$ cat src/rtl/kmac_pkg.sv
// kmac_pkg: shared constants, FSM state type and result record for kmac_accum.
// Optional feature macro: KMAC_ACC_SAT_EN (adds the per-sum saturation flag).
package kmac_pkg;

  localparam int OP_W       = 32;
  localparam int PROD_W     = 64;
  localparam int FIFO_DEPTH = 2;
  localparam int FIFO_CNT_W = 2;   // holds 0..FIFO_DEPTH
  localparam int ACC_W_DEF  = 72;
  localparam int CNT_W_DEF  = 16;

  typedef enum logic {
    ACC_IDLE,
    ACC_RUN
  } acc_state_t;

  // Result record at the default widths; kmac_accum builds the same layout at its own widths.
  typedef struct packed {
    logic [ACC_W_DEF-1:0] sum;
    logic [CNT_W_DEF-1:0] count;
`ifdef KMAC_ACC_SAT_EN
    logic                 sat;
`endif
  } result_t;

endpackage

$ cat src/rtl/kmac_result_fifo.sv
// kmac_result_fifo: 2-entry synchronous FIFO of completed sums. The head entry is
// presented combinationally; push and pop in the same cycle are allowed even when full.
module kmac_result_fifo
  import kmac_pkg::*;
#(
  parameter type entry_t = result_t
) (
  input  logic                  clk,
  input  logic                  rst,
  input  logic                  i_push,
  input  entry_t                i_data,
  input  logic                  i_pop,
  output entry_t                o_head,
  output logic [FIFO_CNT_W-1:0] o_count
);

  entry_t                r_mem [FIFO_DEPTH];
  logic                  r_wptr;
  logic                  r_rptr;
  logic [FIFO_CNT_W-1:0] r_count;

  // Storage, pointers and occupancy.
  always_ff @(posedge clk) begin
    if (rst) begin
      // NOTE: the two entries are reset so the outputs read as zero straight out of reset;
      // larger memories would normally be left unreset.
      for (int i = 0; i < FIFO_DEPTH; i++) r_mem[i] <= '0;
      r_wptr  <= 1'b0;
      r_rptr  <= 1'b0;
      r_count <= '0;
    end else begin
      if (i_push) begin
        r_mem[r_wptr] <= i_data;
        r_wptr        <= ~r_wptr;
      end
      if (i_pop) r_rptr <= ~r_rptr;
      unique case ({i_push, i_pop})
        2'b10:   r_count <= r_count + FIFO_CNT_W'(1);
        2'b01:   r_count <= r_count - FIFO_CNT_W'(1);
        default: ;
      endcase
    end
  end

  assign o_head  = r_mem[r_rptr];
  assign o_count = r_count;

endmodule

$ cat src/rtl/kmac_accum.sv
// kmac_accum: pipelined multiply-accumulate around an external combinational multiplier.
// S1 operand register -> S2 product register -> S3 accumulator FSM -> 2-entry result FIFO.
// Optional feature macro: KMAC_ACC_SAT_EN (clamp on carry-out, sticky per-sum out_sat).
module kmac_accum
  import kmac_pkg::*;
#(
  parameter int ACC_W = ACC_W_DEF,
  parameter int CNT_W = CNT_W_DEF
) (
  input  logic              clk,
  input  logic              rst,
  input  logic              in_valid,
  output logic              in_ready,
  input  logic [OP_W-1:0]   in_a,
  input  logic [OP_W-1:0]   in_b,
  input  logic              in_last,
  output logic [OP_W-1:0]   mul_a,
  output logic [OP_W-1:0]   mul_b,
  input  logic [PROD_W-1:0] mul_p,
  output logic              out_valid,
  input  logic              out_ready,
  output logic [ACC_W-1:0]  out_sum,
  output logic [CNT_W-1:0]  out_count,
  output logic              out_sat
);

  typedef struct packed {
    logic [ACC_W-1:0] sum;
    logic [CNT_W-1:0] count;
`ifdef KMAC_ACC_SAT_EN
    logic             sat;
`endif
  } acc_result_t;

  // S1 operands
  logic              r_s1_valid;
  logic              r_s1_last;
  logic [OP_W-1:0]   r_mul_a;
  logic [OP_W-1:0]   r_mul_b;
  // S2 product
  logic              r_s2_valid;
  logic              r_s2_last;
  logic [PROD_W-1:0] r_s2_prod;
  // S3 accumulator
  acc_state_t        r_state;
  acc_state_t        w_state_nxt;
  logic [ACC_W-1:0]  r_acc;
  logic [CNT_W-1:0]  r_cnt;
  logic [ACC_W-1:0]  w_acc_base;
  logic [ACC_W-1:0]  w_prod_ext;
  logic [ACC_W-1:0]  w_acc_nxt;
  logic [CNT_W-1:0]  w_cnt_base;
  logic [CNT_W-1:0]  w_cnt_nxt;
`ifdef KMAC_ACC_SAT_EN
  logic              r_sat;
  logic              w_sat_nxt;
  logic [ACC_W:0]    w_add;
`endif
  // Handshake, credits and FIFO
  logic              w_in_fire;
  logic [2:0]        w_reserved;
  logic              w_push;
  logic              w_pop;
  acc_result_t       w_push_entry;
  acc_result_t       w_head;
  logic [FIFO_CNT_W-1:0] w_fifo_count;

  // A last beat reserves a FIFO slot from acceptance until it lands, so S3 never stalls.
  assign w_reserved = {1'b0, w_fifo_count} + {2'b00, r_s1_last} + {2'b00, r_s2_last};
  assign in_ready   = !rst && (w_reserved < 3'd2);
  assign w_in_fire  = in_valid && in_ready;

  // S1: capture accepted operands; they feed the multiplier directly.
  always_ff @(posedge clk) begin
    if (rst) begin
      // NOTE: sequential state uses non-blocking assignments so every register samples
      // pre-edge values regardless of block ordering.
      r_s1_valid <= 1'b0;
      r_s1_last  <= 1'b0;
      r_mul_a    <= '0;
      r_mul_b    <= '0;
    end else begin
      r_s1_valid <= w_in_fire;
      r_s1_last  <= w_in_fire && in_last;
      if (w_in_fire) begin
        r_mul_a <= in_a;
        r_mul_b <= in_b;
      end
    end
  end

  assign mul_a = r_mul_a;
  assign mul_b = r_mul_b;

  // S2: register the multiplier product one cycle after the operands.
  always_ff @(posedge clk) begin
    if (rst) begin
      r_s2_valid <= 1'b0;
      r_s2_last  <= 1'b0;
      r_s2_prod  <= '0;
    end else begin
      r_s2_valid <= r_s1_valid;
      r_s2_last  <= r_s1_last;
      if (r_s1_valid) r_s2_prod <= mul_p;
    end
  end

  // S3 arithmetic: an idle accumulator behaves as zero so the first product loads it.
  always_comb begin
    // NOTE: every combinational output gets a default first so no path infers a latch.
    w_prod_ext = ACC_W'(r_s2_prod);
    w_acc_base = (r_state == ACC_RUN) ? r_acc : '0;
    w_cnt_base = (r_state == ACC_RUN) ? r_cnt : '0;
    w_cnt_nxt  = (&w_cnt_base) ? w_cnt_base : w_cnt_base + CNT_W'(1);
`ifdef KMAC_ACC_SAT_EN
    w_add      = {1'b0, w_acc_base} + {1'b0, w_prod_ext};
    w_acc_nxt  = w_add[ACC_W] ? '1 : w_add[ACC_W-1:0];
    w_sat_nxt  = ((r_state == ACC_RUN) && r_sat) || w_add[ACC_W];
`else
    w_acc_nxt  = w_acc_base + w_prod_ext;
`endif
  end

  // S3 FSM next state and FIFO push of the completed sum.
  always_comb begin
    w_state_nxt  = r_state;
    w_push       = 1'b0;
    w_push_entry = '0;
    w_push_entry.sum   = w_acc_nxt;
    w_push_entry.count = w_cnt_nxt;
`ifdef KMAC_ACC_SAT_EN
    w_push_entry.sat   = w_sat_nxt;
`endif
    if (r_s2_valid) begin
      if (r_s2_last) begin
        w_push      = 1'b1;
        w_state_nxt = ACC_IDLE;
      end else begin
        w_state_nxt = ACC_RUN;
      end
    end
  end

  // S3 state register.
  always_ff @(posedge clk) begin
    if (rst) r_state <= ACC_IDLE;
    else     r_state <= w_state_nxt;
  end

  // S3 accumulator registers: cleared when a sum closes, updated on every other product.
  always_ff @(posedge clk) begin
    if (rst) begin
      r_acc <= '0;
      r_cnt <= '0;
`ifdef KMAC_ACC_SAT_EN
      r_sat <= 1'b0;
`endif
    end else if (r_s2_valid) begin
      if (r_s2_last) begin
        r_acc <= '0;
        r_cnt <= '0;
`ifdef KMAC_ACC_SAT_EN
        r_sat <= 1'b0;
`endif
      end else begin
        r_acc <= w_acc_nxt;
        r_cnt <= w_cnt_nxt;
`ifdef KMAC_ACC_SAT_EN
        r_sat <= w_sat_nxt;
`endif
      end
    end
  end

  assign w_pop = out_valid && out_ready;

  kmac_result_fifo #(
    .entry_t (acc_result_t)
  ) u_fifo (
    .clk     (clk),
    .rst     (rst),
    .i_push  (w_push),
    .i_data  (w_push_entry),
    .i_pop   (w_pop),
    .o_head  (w_head),
    .o_count (w_fifo_count)
  );

  assign out_valid = (w_fifo_count != '0);
  assign out_sum   = w_head.sum;
  assign out_count = w_head.count;
`ifdef KMAC_ACC_SAT_EN
  assign out_sat   = w_head.sat;
`else
  assign out_sat   = 1'b0;
`endif

endmodule

$ cat config.mk
export PLATFORM = asap7
export DESIGN_NAME = kmac_accum
export DESIGN_NICKNAME = d
export VERILOG_FILES = /design/src/rtl/kmac_pkg.sv /design/src/rtl/kmac_result_fifo.sv /design/src/rtl/kmac_accum.sv
export SDC_FILE = /design/constraint.sdc
export NUM_CORES = 1
export LEC_CHECK = 0
export ABC_AREA = 1
export BUFFER_PORTS_ARGS = -buffer_cell BUFx2_ASAP7_75t_R
export CORE_MARGIN = 0.5
export CORE_UTILIZATION = 50
export CORNER = BC
export CTS_CLUSTER_SIZE = 14
export DETAILED_ROUTE_END_ITERATION = 8
export GPL_ROUTABILITY_DRIVEN = 0
export GPL_TIMING_DRIVEN = 0
export PLACE_DENSITY = 0.76
export SYNTH_ARGS = -nofsm -noshare
export SYNTH_HDL_FRONTEND = slang
export SYNTH_SLANG_ARGS = --single-unit
$ cat constraint.sdc
# times in ps, capacitances in fF
create_clock -name clk -period 590 [get_ports clk]
set_input_delay 118 -clock clk [delete_from_list [all_inputs] [get_ports clk]]
set_output_delay 118 -clock clk [all_outputs]
set_load 10 [all_outputs]
# After elaboration in Yosys (flattened, before gate mapping)
# Memory sizes are Yosys's and may differ from the RTL's. A register that Yosys moved wholly into a read port is not among the register bits.
# Cells that the tools add are included.
# Widths: inputs -> output; s select.
op_classes:
  n_addsub: 6
  order_cmp: 1
  eq_ne: 2
  muxes: 19
  bitwise_logic: 2
  n_reduce_logical: 9
op_table:
  columns: ["cell", "n"]
  rows:
  - ["$mux 72", 2]
  - ["$mux 88", 1]
  - ["$reduce_or 88->1", 1]
  - ["$add 72x64->72", 1]
  - ["$mux 16", 3]
  - ["$add 16x1->16 const B", 1]
  - ["$reduce_and 16->1", 1]
  - ["$mux 1", 12]
  - ["$logic_and 1x1->1", 4]
  - ["$pmux 2 s2", 1]
  - ["$reduce_bool 2->1", 2]
  - ["$add 2x1->3", 1]
  - ["$add 3x1->3", 1]
  - ["$lt 3x2->1 const B", 1]
  - ["$add 2x1->2 const B", 1]
  - ["$eq 2x1->1 const B", 1]
  - ["$eq 2x2->1 const B", 1]
  - ["$not 1->1", 2]
  - ["$sub 2x1->2 const B", 1]
  - ["$logic_not 1->1", 1]
totals:
  ff_bits: 225
  mem_bits_rw: 176
  input_bits: 133
  wordCells: 53
  n_memories: 1
mem_list:
  columns: ["name", "words", "word_bits", "read_ports", "rd_clocked_by_memory_dff", "wr", "line", "source"]
  rows:
  - ["u_fifo.r_mem", 2, 88, 1, 1, 2, "kmac_result_fifo.sv:17", "entry_t r_mem [FIFO_DEPTH];"]

# Longest topological paths before layout
# Gate-level depths: netlist of the first run.
depth:
  ltp_word: 7
  depth_mapped: 17
  ltp_nobuf: 16

# Cells and area by module
# A second synthesis of the first run with hierarchy kept.
hier_totals:
  cells_unflattened: 3185
  area_unflattened_um2: 368.641
by_module_without_submodules:
  columns: ["mod", "n_inst", "cells_each", "area_per_inst_um2", "seq_area_each_um2"]
  rows:
  - ["kmac_accum", 1, 2392, 259.976, 64.444]
  - ["kmac_result_fifo", 1, 793, 108.665, 52.780]

# Least setup slack after synthesis of the first run
# Ideal clock, no wire load.
synth_timing:
  kind: "reg-to-reg"
  from: "register r_state"
  to: "register r_acc[36]"
  arrival_ps: 311.0
  required_time_ps: 575.0
  slack_ps: 264.0
  path_stages_with_launch: 15
  n_path_buf: 2
  period_less_slack_ps: 326.0
  cell_sequence: "DFFHQNx1 INVx3 BUFx6f BUFx3 NAND2x1 FAx1 NAND3x1 OAI21x1 NAND2x2 AOI21x1 AOI21x1 OAI21x1 XOR2x2 AO21x1 AND2x2"
synth_between:
  elab_chain_cells: 3
synth_rtl:
  columns: ["item", "line", "source"]
  rows:
  - ["start: declaration", "kmac_accum.sv:45", "acc_state_t r_state;"]
  - ["start signal: assignment", "kmac_accum.sv:147", "else r_state <= w_state_nxt;"]
  - ["$mux 72", "kmac_accum.sv:112", "w_acc_base = (r_state == ACC_RUN) ? r_acc : '0;"]
  - ["$add 72x64->72", "kmac_accum.sv:120", "w_acc_nxt = w_acc_base + w_prod_ext;"]
  - ["$mux 72", "kmac_accum.sv:159", "if (r_s2_last) begin"]
  - ["end signal: assignment", "kmac_accum.sv:166", "r_acc <= w_acc_nxt;"]
  - ["end: declaration", "kmac_accum.sv:47", "logic [ACC_W-1:0] r_acc;"]
# No other way between the ends.
# A chain may end at the register's enable or synchronous reset.

# Worst setup path in the final report of the first run
# Ends and elaborated chain as after synthesis.

==> run metrics, run 1 <==
Pwr Density=6650 mW/mm²; max cap viols=0; Commonest cells post-synth=INVx1, DFFHQNx1, NOR2x1; CTS Buf Count=34; M2 WL=3410 µm; ys flop type=DFFHQNx1; Multi-input gate area=216 µm²; PortBufs=285; Antenna Nets Post-Route=0; P&R area growth vs syn=10.5%; Hold Buf Count CTS=0; share of layout cells above drive strength 1=26.7%; Final min period=404 ps; first-pass GRT wire length=13500 µm; WS Path Type=reg -> reg; nets@finish=3675; unrepaired setup endpoints after global routing=false; setup fix buffers added after clock tree synthesis=0; Via density=7.27; Core Util, Final=56.0%; grt ovf=0; CTS tree=built; status=finished, final reports clean; worst-case clock buffer depth=3; Die Width=28.3 µm; leading area contributor after synthesis=DFFHQNx1; ys async rst share=0%; area share of the largest cell type after synthesis=31.5%; Leakage=267 nW; final WL=9130 µm; CTS root buf=BUFx8; final setup fails=0; Clock Latency Late Sink=73 ps; H-tree levels=2; Slew Limit Fails=0; Die Y=28.3 µm; Yosys reg bits=402; DPL Wire Length=7590 µm; # clock sinks=402; Worst Hold Class=reg -> reg; Slew @ Worst Pin=68.6 ps; most common cell in the netlist=INVx1; vias=27.6k; die area=801 µm²; DRC Markers=0; Initial Utilization=50.7%; Global Route Usage Sum=13.5%; post-synthesis instance area=373 µm²; Max IR drop VDD=4.06 mV; Yosys cell types=41; Final Hold Vio Count=0; DRT Pass-1 Iters=4; Sequential cell area=117 µm²; number of global-route vias before repair=24.8k; M3 wire len=4260 µm; top layer in use=M7; worst path required time=648 ps; TNS Setup=0 ps; 1st-iter DRT viols=463; register area share after synthesis=31.5%; clk slew on worst S/H paths=10 ps; clock skew=9.38 ps; largest net degree at the start of global routing=15; Antenna Diode Count=0; M4 wire length=1250 µm; Tot Pwr=0.00274 W; Worst setup EP type=flop; # resized after CTS=0; critical path peak fanout=10; worst rel slew slack=78.6%; maximum clock rate=2470 MHz; io pins=288; fill count=4080; hold_ws=35.3 ps; Gate Count Post-Synth=3220; worst path arrival time=462 ps; ranking of synthesized cells by area=DFFHQNx1, NOR2x1, NAND2x1; Startpoint Class=flop; Ys Warns=1; std cell rows=100; Synth Area per Inst=0.116 µm²; Routed WL per cell=2.41 µm; Mapped Nets=3354; Core Region=735 µm²; Final Cycle Share=68.5%
-- cell type report --
| class | count | area share (%) |
|---|---|---|
| clock inverters | 4 | 0.181 |
| inverters | 614 | 6.57 |
| well taps | 251 | 1.78 |
| plain buffers | 147 | 2.99 |
| repair buffers | 285 | 5.05 |
| tie cells | 1 | 0.0106 |
| clock buffers | 34 | 2.47 |
| flip-flops and latches | 402 | 28.5 |
| multi-input cells | 2056 | 52.5 |
-- report_power, final --
part	switching, W	internal, W	leakage, nW
clock network	0.000396	0.000495	10.7
logic	0.000453	0.000232	190
registers	0.0000394	0.00112	66.0
-- cell usage in the layout, fill, tap and decap left out, types with 46 or more instances in the layout --
master / Yosys / routed
AOI21x1: 219 / 219
INVx1: 603 / 603
DFFHQNx1: 402 / 402
XOR2x2: 68 / 68
NAND2x1: 355 / 355
AO21x1: 149 / 149
OAI22x1: 46 / 46
OR2x2: 49 / 49
NOR2x1: 388 / 388
AND2x2: 103 / 103
AO32x1: 66 / 66
OAI21x1: 265 / 265
OA211x2: 129 / 129
BUFx2: 133 / 418
-- metal layers --
metal  track usage [%]  up-vias
M1                   -    10900
M2                32.3    14700
M3                26.8     1757
M4                4.83      228
M5                2.03        6
M6                   0        2
M7                   0        -
-- worst paths after layout --
| check | startpoint | endpoint | slack [ps] | cells after the start |
|---|---|---|---|---|
| hold reg to reg | u_fifo.r_mem[0][62]$_SDFFCE_PN0P_ | u_fifo.r_mem[0][62]$_SDFFCE_PN0P_ | 35 | 1 |
| setup / recovery | r_state$_SDFFE_PP0P_ | r_acc[36]$_SDFFE_PP0P_ | 186 | 14 |
| hold / removal | u_fifo.r_mem[0][62]$_SDFFCE_PN0P_ | u_fifo.r_mem[0][62]$_SDFFCE_PN0P_ | 35 | 1 |
| setup reg to reg | r_state$_SDFFE_PP0P_ | r_acc[36]$_SDFFE_PP0P_ | 186 | 14 |
-- through the flow --
| stage | cell area, µm² | setup slack (ps) | instances |
|---|---|---|---|
| after floorplan | 373 | 264 | 3220 |
| after global placement | 401 | 196 | 3756 |
| after detailed placement | 401 | 194 | 3756 |
| after CTS | 412 | 193 | 3794 |
| after global routing | 412 | 177 | 3794 |
| final | 412 | 186 | 3794 |
-- state kept, by name (all words and copies together) (netlist names), 2 cells and up, named ones only --
signal,cells
r_cnt,16
mul_b,32
r_acc,72
u_fifo.r_mem,176
u_fifo.o_count,2
mul_a,32
r_s2_prod,64
-- critical path, cell delays in order (launching register included) --
cell and delay, ps:
DFFHQNx1 62, INVx3 16, BUFx6f 20, BUFx3 28, NAND2x1 24, FAx1 26, NAND3x1 33, OAI21x1 22
NAND2x2 18, AOI21x1 15, AOI21x1 20, OAI21x1 23, XOR2x2 36, AO21x1 15, AND2x2 14
-- cells by family (layout without fill, tap and decap cells) --
| logic type | after synthesis | after routing | share of synthesized area, % |
|---|---|---|---|
| buf+inv | 761 | 1084 | 10.6 |
| xor+xnor | 78 | 78 | 3.36 |
| other cells | 1 | 1 | 0.0117 |
| compound gates | 937 | 937 | 28.5 |
| simple gates | 1039 | 1039 | 26.0 |
| fa+ha+maj | 2 | 2 | 0.0900 |
| flops | 402 | 402 | 31.5 |
(Power assumes the default switching activity.)
==> run 2, diff against run 1 <==
Clock period 590 ps to 395 ps, I/O delays scaled along.
==> run metrics, run 2 (same netlist as run 1, synthesis figures left out) <==
Die Width=28.3 µm (unchanged); clk slew on worst S/H paths=10 ps (about the same); Global Route Usage Sum=13.5% (about the same); grt ovf=0 (unchanged); Routed WL per cell=2.40 µm (was 2.41 µm); worst rel slew slack=80.1% (was 78.6%); Core Region=735 µm² (unchanged); Worst setup EP type=flop (unchanged); CTS tree=built (unchanged); worst path required time=452 ps (was 648 ps); highest-count cells in the layout ignoring fill and taps=INVx1, BUFx2, DFFHQNx1, NOR2x1, NAND2x1 (unchanged); Antenna Nets Post-Route=0 (unchanged); worst setup path start=r_state$_SDFFE_PP0P_ (unchanged); Slew Limit Fails=0 (unchanged); Pwr Density=9930 mW/mm² (was 6650 mW/mm²); max cap viols=0 (unchanged); Antenna Diode Count=0 (unchanged); critical path peak fanout=10 (unchanged); P&R area growth vs syn=10.5% (about the same); Worst Hold Class=in -> reg (was reg -> reg); Final Cycle Share=97.9% (was 68.5%); Layout Cells excl Fill=3797 (was 3794); crit path to=r_acc[36]$_SDFFE_PP0P_ (unchanged); Max IR drop VDD=6.06 mV (was 4.06 mV); DRT Pass-1 Iters=4 (unchanged); vias=27.5k (was 27.6k); worst reg2reg path startpoint=r_state$_SDFFE_PP0P_ (unchanged); DRC Markers=0 (unchanged); number of global-route vias before repair=24.8k (about the same); max FFs per register=176 (unchanged); r2r setup slk=8 ps (was 186 ps); largest register by flop count=u_fifo.r_mem (unchanged); worst path arrival time=444 ps (was 462 ps); 1st-iter DRT viols=416 (was 463); PortBufs=285 (unchanged); first-pass GRT wire length=13500 µm (about the same); # placed instances=3756 (unchanged); Startpoint Class=flop (unchanged); unrepaired setup endpoints after global routing=false (unchanged); Final min period=387 ps (was 404 ps); # clock sinks=402 (unchanged); Final Hold Vio Count=0 (unchanged); worst hold path startpoint=in_valid (was u_fifo.r_mem[0][62]$_SDFFCE_PN0P_); Die Y=28.3 µm (unchanged); clock skew=8.90 ps (was 9.38 ps); io pins=288 (unchanged); Initial Utilization=50.7% (unchanged); Worst Reg-to-Reg Cells=14 (unchanged); H-tree levels=2 (unchanged); status=finished, final reports clean (unchanged); FF-to-FF End=r_acc[36]$_SDFFE_PP0P_ (unchanged); final WL=9130 µm (about the same); fill count=4084 (was 4080); Clock Latency Late Sink=72 ps (was 73 ps); Slew @ Worst Pin=63.7 ps (was 68.6 ps); Via density=7.24 (was 7.27); Leakage=267 nW (about the same); Largest regs=u_fifo.r_mem (176), r_acc (72), r_s2_prod (64) (unchanged); share of layout cells above drive strength 1=26.8% (was 26.7%); worst-case clock buffer depth=3 (unchanged); nets@finish=3678 (was 3675); final setup fails=0 (unchanged); most common cell after layout, fill and taps aside=INVx1 (unchanged); DPL Wire Length=7590 µm (unchanged); WS Path Type=reg -> reg (unchanged); CTS Buf Count=34 (unchanged); Core Util, Final=56.1% (was 56.0%); die area=801 µm² (unchanged); maximum clock rate=2590 MHz (was 2470 MHz); CTS root buf=BUFx8 (unchanged); largest net degree at the start of global routing=15 (unchanged); std cell rows=100 (unchanged)
run 2: cell types whose count changed in the layout (fill, tap and decap cells not counted), sizes merged:
cell / before / now
BUF: 466 / 469
run 2: worst min-delay path by stage:
stage,endpoint,depth (start not counted),slack [ps]
6_report,r_s1_last$_SDFF_PP0_,2,22
5_1_grt,r_s1_last$_SDFF_PP0_,2,17
4_1_cts,r_s1_last$_SDFF_PP0_,2,17
3_5_place_dp,u_fifo.r_mem[0][13]$_SDFFCE_PN0P_,1,35
3_3_place_gp,u_fifo.r_mem[0][63]$_SDFFCE_PN0P_,1,35
2_1_floorplan,u_fifo.r_mem[0][13]$_SDFFCE_PN0P_,1,34
run 2: area by class of cell:
cell class / instances / area [µm²] / area share [%]
multi-input combinational: 2056 / 216 / 52.4
tap: 251 / 7.32 / 1.78
clock buffer: 34 / 10.2 / 2.47
tie: 1 / 0.0437 / 0.0106
clock inverter: 4 / 0.744 / 0.181
timing repair buffer: 288 / 21.0 / 5.11
buffer: 147 / 12.3 / 2.98
inverter: 614 / 27.0 / 6.56
sequential: 402 / 117 / 28.5
run 2: layer usage:
layer | wire [µm] | vias up | global-route usage (%)
M6 | 2 | 2 | 0
M1 | - | 10900 | -
M2 | 3460 | 14700 | 32.3
M3 | 4250 | 1652 | 26.8
M5 | 203 | 8 | 2.03
M7 | 1 | - | 0
M4 | 1210 | 203 | 4.83
run 2: per-stage QoR:
stage	setup TNS, ps	setup WS, ps	power, W	hold WS (ps)	area, µm²
2_1_floorplan	0	69.0	0.00260	34.0	373
3_3_place_gp	0	1.14	0.00279	35.0	401
3_5_place_dp	-0.811	-0.811	0.00280	35.1	401
4_1_cts	0	8.54	0.00409	17.3	412
5_1_grt	0	0.742	0.00418	17.5	412
6_report	0	8.18	0.00409	22.0	412
run 2: worst max-delay path: stages (launching register included):
cell and delay (ps):
DFFHQNx2 54, INVx3 13, BUFx6f 19, BUFx3 27, NAND2x1 24, FAx1 26
NAND3x1 28, OAI21x1 21, NAND2x2 17, AOI21x1 15, AOI21x1 21, OAI21x1 24
XOR2x2 36, AO21x1 15, AND2x2 14
run 2: repair_timing:
action                                  4_1_cts  5_1_grt
hold endpoints to repair                      0        0
resized for setup                             1        0
hold buffers                                  0        0
pin swaps                                     0        1
endpoints found under the setup margin        1        6
setup buffers                                 0        3
run 2: where the power goes:
part	switching, W	internal (W)	leakage, nW
Combinational	0.000676	0.000347	191
Clock	0.000591	0.000739	10.7
Sequential	0.0000589	0.00168	66.0
Total	0.00133	0.00276	267
==> run 3, diff against run 2 <==
Settings changed: CORE_UTILIZATION 50 to 60, PLACE_DENSITY 0.76 to 0.87.
==> run metrics, run 3 (same netlist as run 1, synthesis figures left out) <==
status=finished, final reports clean (unchanged); Core Region=617 µm² (was 735 µm²); std cell rows=92 (was 100); DRT Pass-1 Iters=4 (unchanged); CP max stage delay=58 ps (was 54 ps); final WL=8850 µm (was 9130 µm); post-route setup slack=6.21 ps (was 8.18 ps); worst path required time=454 ps (was 452 ps); Pwr Density=10000 mW/mm² (was 9930 mW/mm²); final setup fails=0 (unchanged); PortBufs=285 (unchanged); 1st-iter DRT viols=466 (was 416); Startpoint Class=flop (unchanged); DPL Wire Length=7380 µm (was 7590 µm); pre-CTS setup slack=4.81 ps (was -0.811 ps); clock skew=9.55 ps (was 8.90 ps); Slew @ Worst Pin=64.0 ps (was 63.7 ps); Slew Limit Fails=0 (unchanged); FF-to-FF End=r_acc[36]$_SDFFE_PP0P_ (unchanged); Worst Hold Class=in -> reg (unchanged); Via density=7.49 (was 7.24); DRC Markers=0 (unchanged); H-tree levels=2 (unchanged); Clock Latency Late Sink=75 ps (was 72 ps); worst path arrival time=447 ps (was 444 ps); clk slew on worst S/H paths=10 ps (about the same); critical path peak fanout=10 (unchanged); io pins=288 (unchanged); P&R area growth vs syn=10.2% (was 10.5%); Final Cycle Share=98.4% (was 97.9%); max FFs per register=176 (unchanged); WS Path Type=reg -> reg (unchanged); die area=672 µm² (was 801 µm²); Final Hold Vio Count=0 (unchanged); Antenna Diode Count=0 (unchanged); TNS Setup=0 ps (unchanged); Die Y=25.9 µm (was 28.3 µm); Largest regs=u_fifo.r_mem (176), r_acc (72), r_s2_prod (64) (unchanged); worst hold path startpoint=in_valid (unchanged); Die Width=25.9 µm (was 28.3 µm); Routed WL per cell=2.37 µm (was 2.40 µm); nets@finish=3676 (was 3678); Hold Path Stages=2 (unchanged); r2r setup slk=6 ps (was 8 ps); grt ovf=0 (unchanged); highest-count cells in the layout ignoring fill and taps=INVx1, BUFx2, DFFHQNx1, NOR2x1, NAND2x1 (unchanged); Hold EP=r_s1_last$_SDFF_PP0_ (unchanged); Final min period=389 ps (was 387 ps); first-pass GRT wire length=13300 µm (was 13500 µm); Initial Utilization=60.4% (was 50.7%); Antenna Nets Post-Route=0 (unchanged); max cap viols=0 (unchanged); vias=27.9k (was 27.5k); CTS tree=built (unchanged); Worst Path Buf+Inv=3 (unchanged); Cell Chain, Critical Path=INVx3, BUFx6f, BUFx3, NAND2x1, FAx1, NAND3x1, OAI21x1, NAND2x2, AOI21x1, AOI21x1, OAI21x1, XOR2x2, AO21x1, AND2x2 (unchanged); largest register by flop count=u_fifo.r_mem (unchanged); Critical-path top delay cell=DFFHQNx2 (unchanged); Worst Reg-to-Reg Cells=14 (unchanged); worst-case clock buffer depth=3 (unchanged); most common cell after layout, fill and taps aside=INVx1 (unchanged); Hold Buf Count CTS=0 (unchanged); worst rel slew slack=80.0% (was 80.1%); Top delay family on crit path=compound AO/OA/AOI/OAI gates (unchanged); fin area=411 µm² (was 412 µm²); CTS root buf=BUFx8 (unchanged); Max IR drop VDD=4.51 mV (was 6.06 mV); number of global-route vias before repair=25.2k (was 24.8k); dpl cell area=399 µm² (was 401 µm²); share of layout cells above drive strength 1=26.7% (was 26.8%); # clock sinks=402 (unchanged); Worst setup EP type=flop (unchanged); Global Route Usage Sum=15.7% (was 13.5%); CTS Buf Count=34 (unchanged); maximum clock rate=2570 MHz (was 2590 MHz); largest net degree at the start of global routing=15 (unchanged); worst reg2reg path startpoint=r_state$_SDFFE_PP0P_ (unchanged); Leakage=268 nW (was 267 nW); Tot Pwr=0.00413 W (was 0.00409 W)
## run 3: cell types whose count changed in the layout (fill, tap and decap cells not counted), sizes merged
cell,change
INV,-3
CKINVDC,+2
## run 3: layout make-up
type | count | area [µm²]
Timing Repair Buffer | 286 | 20.9
Tap cell | 184 | 5.37
Buffer | 147 | 12.3
Tie cell | 1 | 0.0437
Clock inverter | 3 | 1.31
Sequential cell | 402 | 117
Inverter | 614 | 27.0
Clock buffer | 36 | 10.5
Fill cell | 3284 | 206
Multi-Input combinational cell | 2056 | 216
## run 3: metrics by stage
stage,std cells,hold slack [ps],util (%)
floorplan,3220,34.0,-
global placement,3689,34.9,64.6
detailed placement,3689,35.2,64.6
CTS,3728,14.2,66.5
global route,3729,13.9,66.6
finish,3729,19.2,66.6
## run 3: timing repair
action	4_1_cts	5_1_grt
gates resized for setup	0	1
setup endpoints to repair	0	27
setup buffers	0	1
## run 3: worst max path at each step
stage / from / to / depth (start not counted)
after global routing: r_state$_SDFFE_PP0P_ / u_fifo.r_mem[0][64]$_SDFFCE_PN0P_ / 15
after global placement: r_state$_SDFFE_PP0P_ / r_acc[36]$_SDFFE_PP0P_ / 14
after detailed placement: r_state$_SDFFE_PP0P_ / r_acc[36]$_SDFFE_PP0P_ / 14
final: r_state$_SDFFE_PP0P_ / r_acc[36]$_SDFFE_PP0P_ / 14
after floorplan: r_state$_SDFFE_PP0P_ / r_acc[36]$_SDFFE_PP0P_ / 14
after CTS: r_state$_SDFFE_PP0P_ / u_fifo.r_mem[0][64]$_SDFFCE_PN0P_ / 15
## run 3: power by group
part | internal, W | switching (W) | total, W
sequential | 0.00168 | 0.0000593 | 0.00174
clock | 0.000767 | 0.000603 | 0.00137
combinational | 0.000346 | 0.000674 | 0.00102
total | 0.00279 | 0.00134 | 0.00413
## run 3: layer usage
layer / vias up / wire length (µm) / share of wire, % / GRT usage, %
M6: 0 / 1 / 0.011 / 0
M7: - / 0 / 0 / 0
M4: 220 / 1330 / 15 / 5.05
M3: 2039 / 4250 / 48 / 32.1
M1: 10900 / - / - / -
M2: 14800 / 3050 / 34 / 36.7
M5: 6 / 221 / 2.5 / 2.71
## run 3: worst reg2reg max path, stage by stage, from the launching register on
cell and delay (ps):
DFFHQNx2 58, INVx3 17, BUFx6f 20, BUFx3 32
NAND2x1 25, FAx1 26, NAND3x1 28, OAI21x1 23
NAND2x2 19, AOI21x1 16, AOI21x1 21, OAI21x1 25
XOR2x2 36, AO21x1 16, AND2x2 14
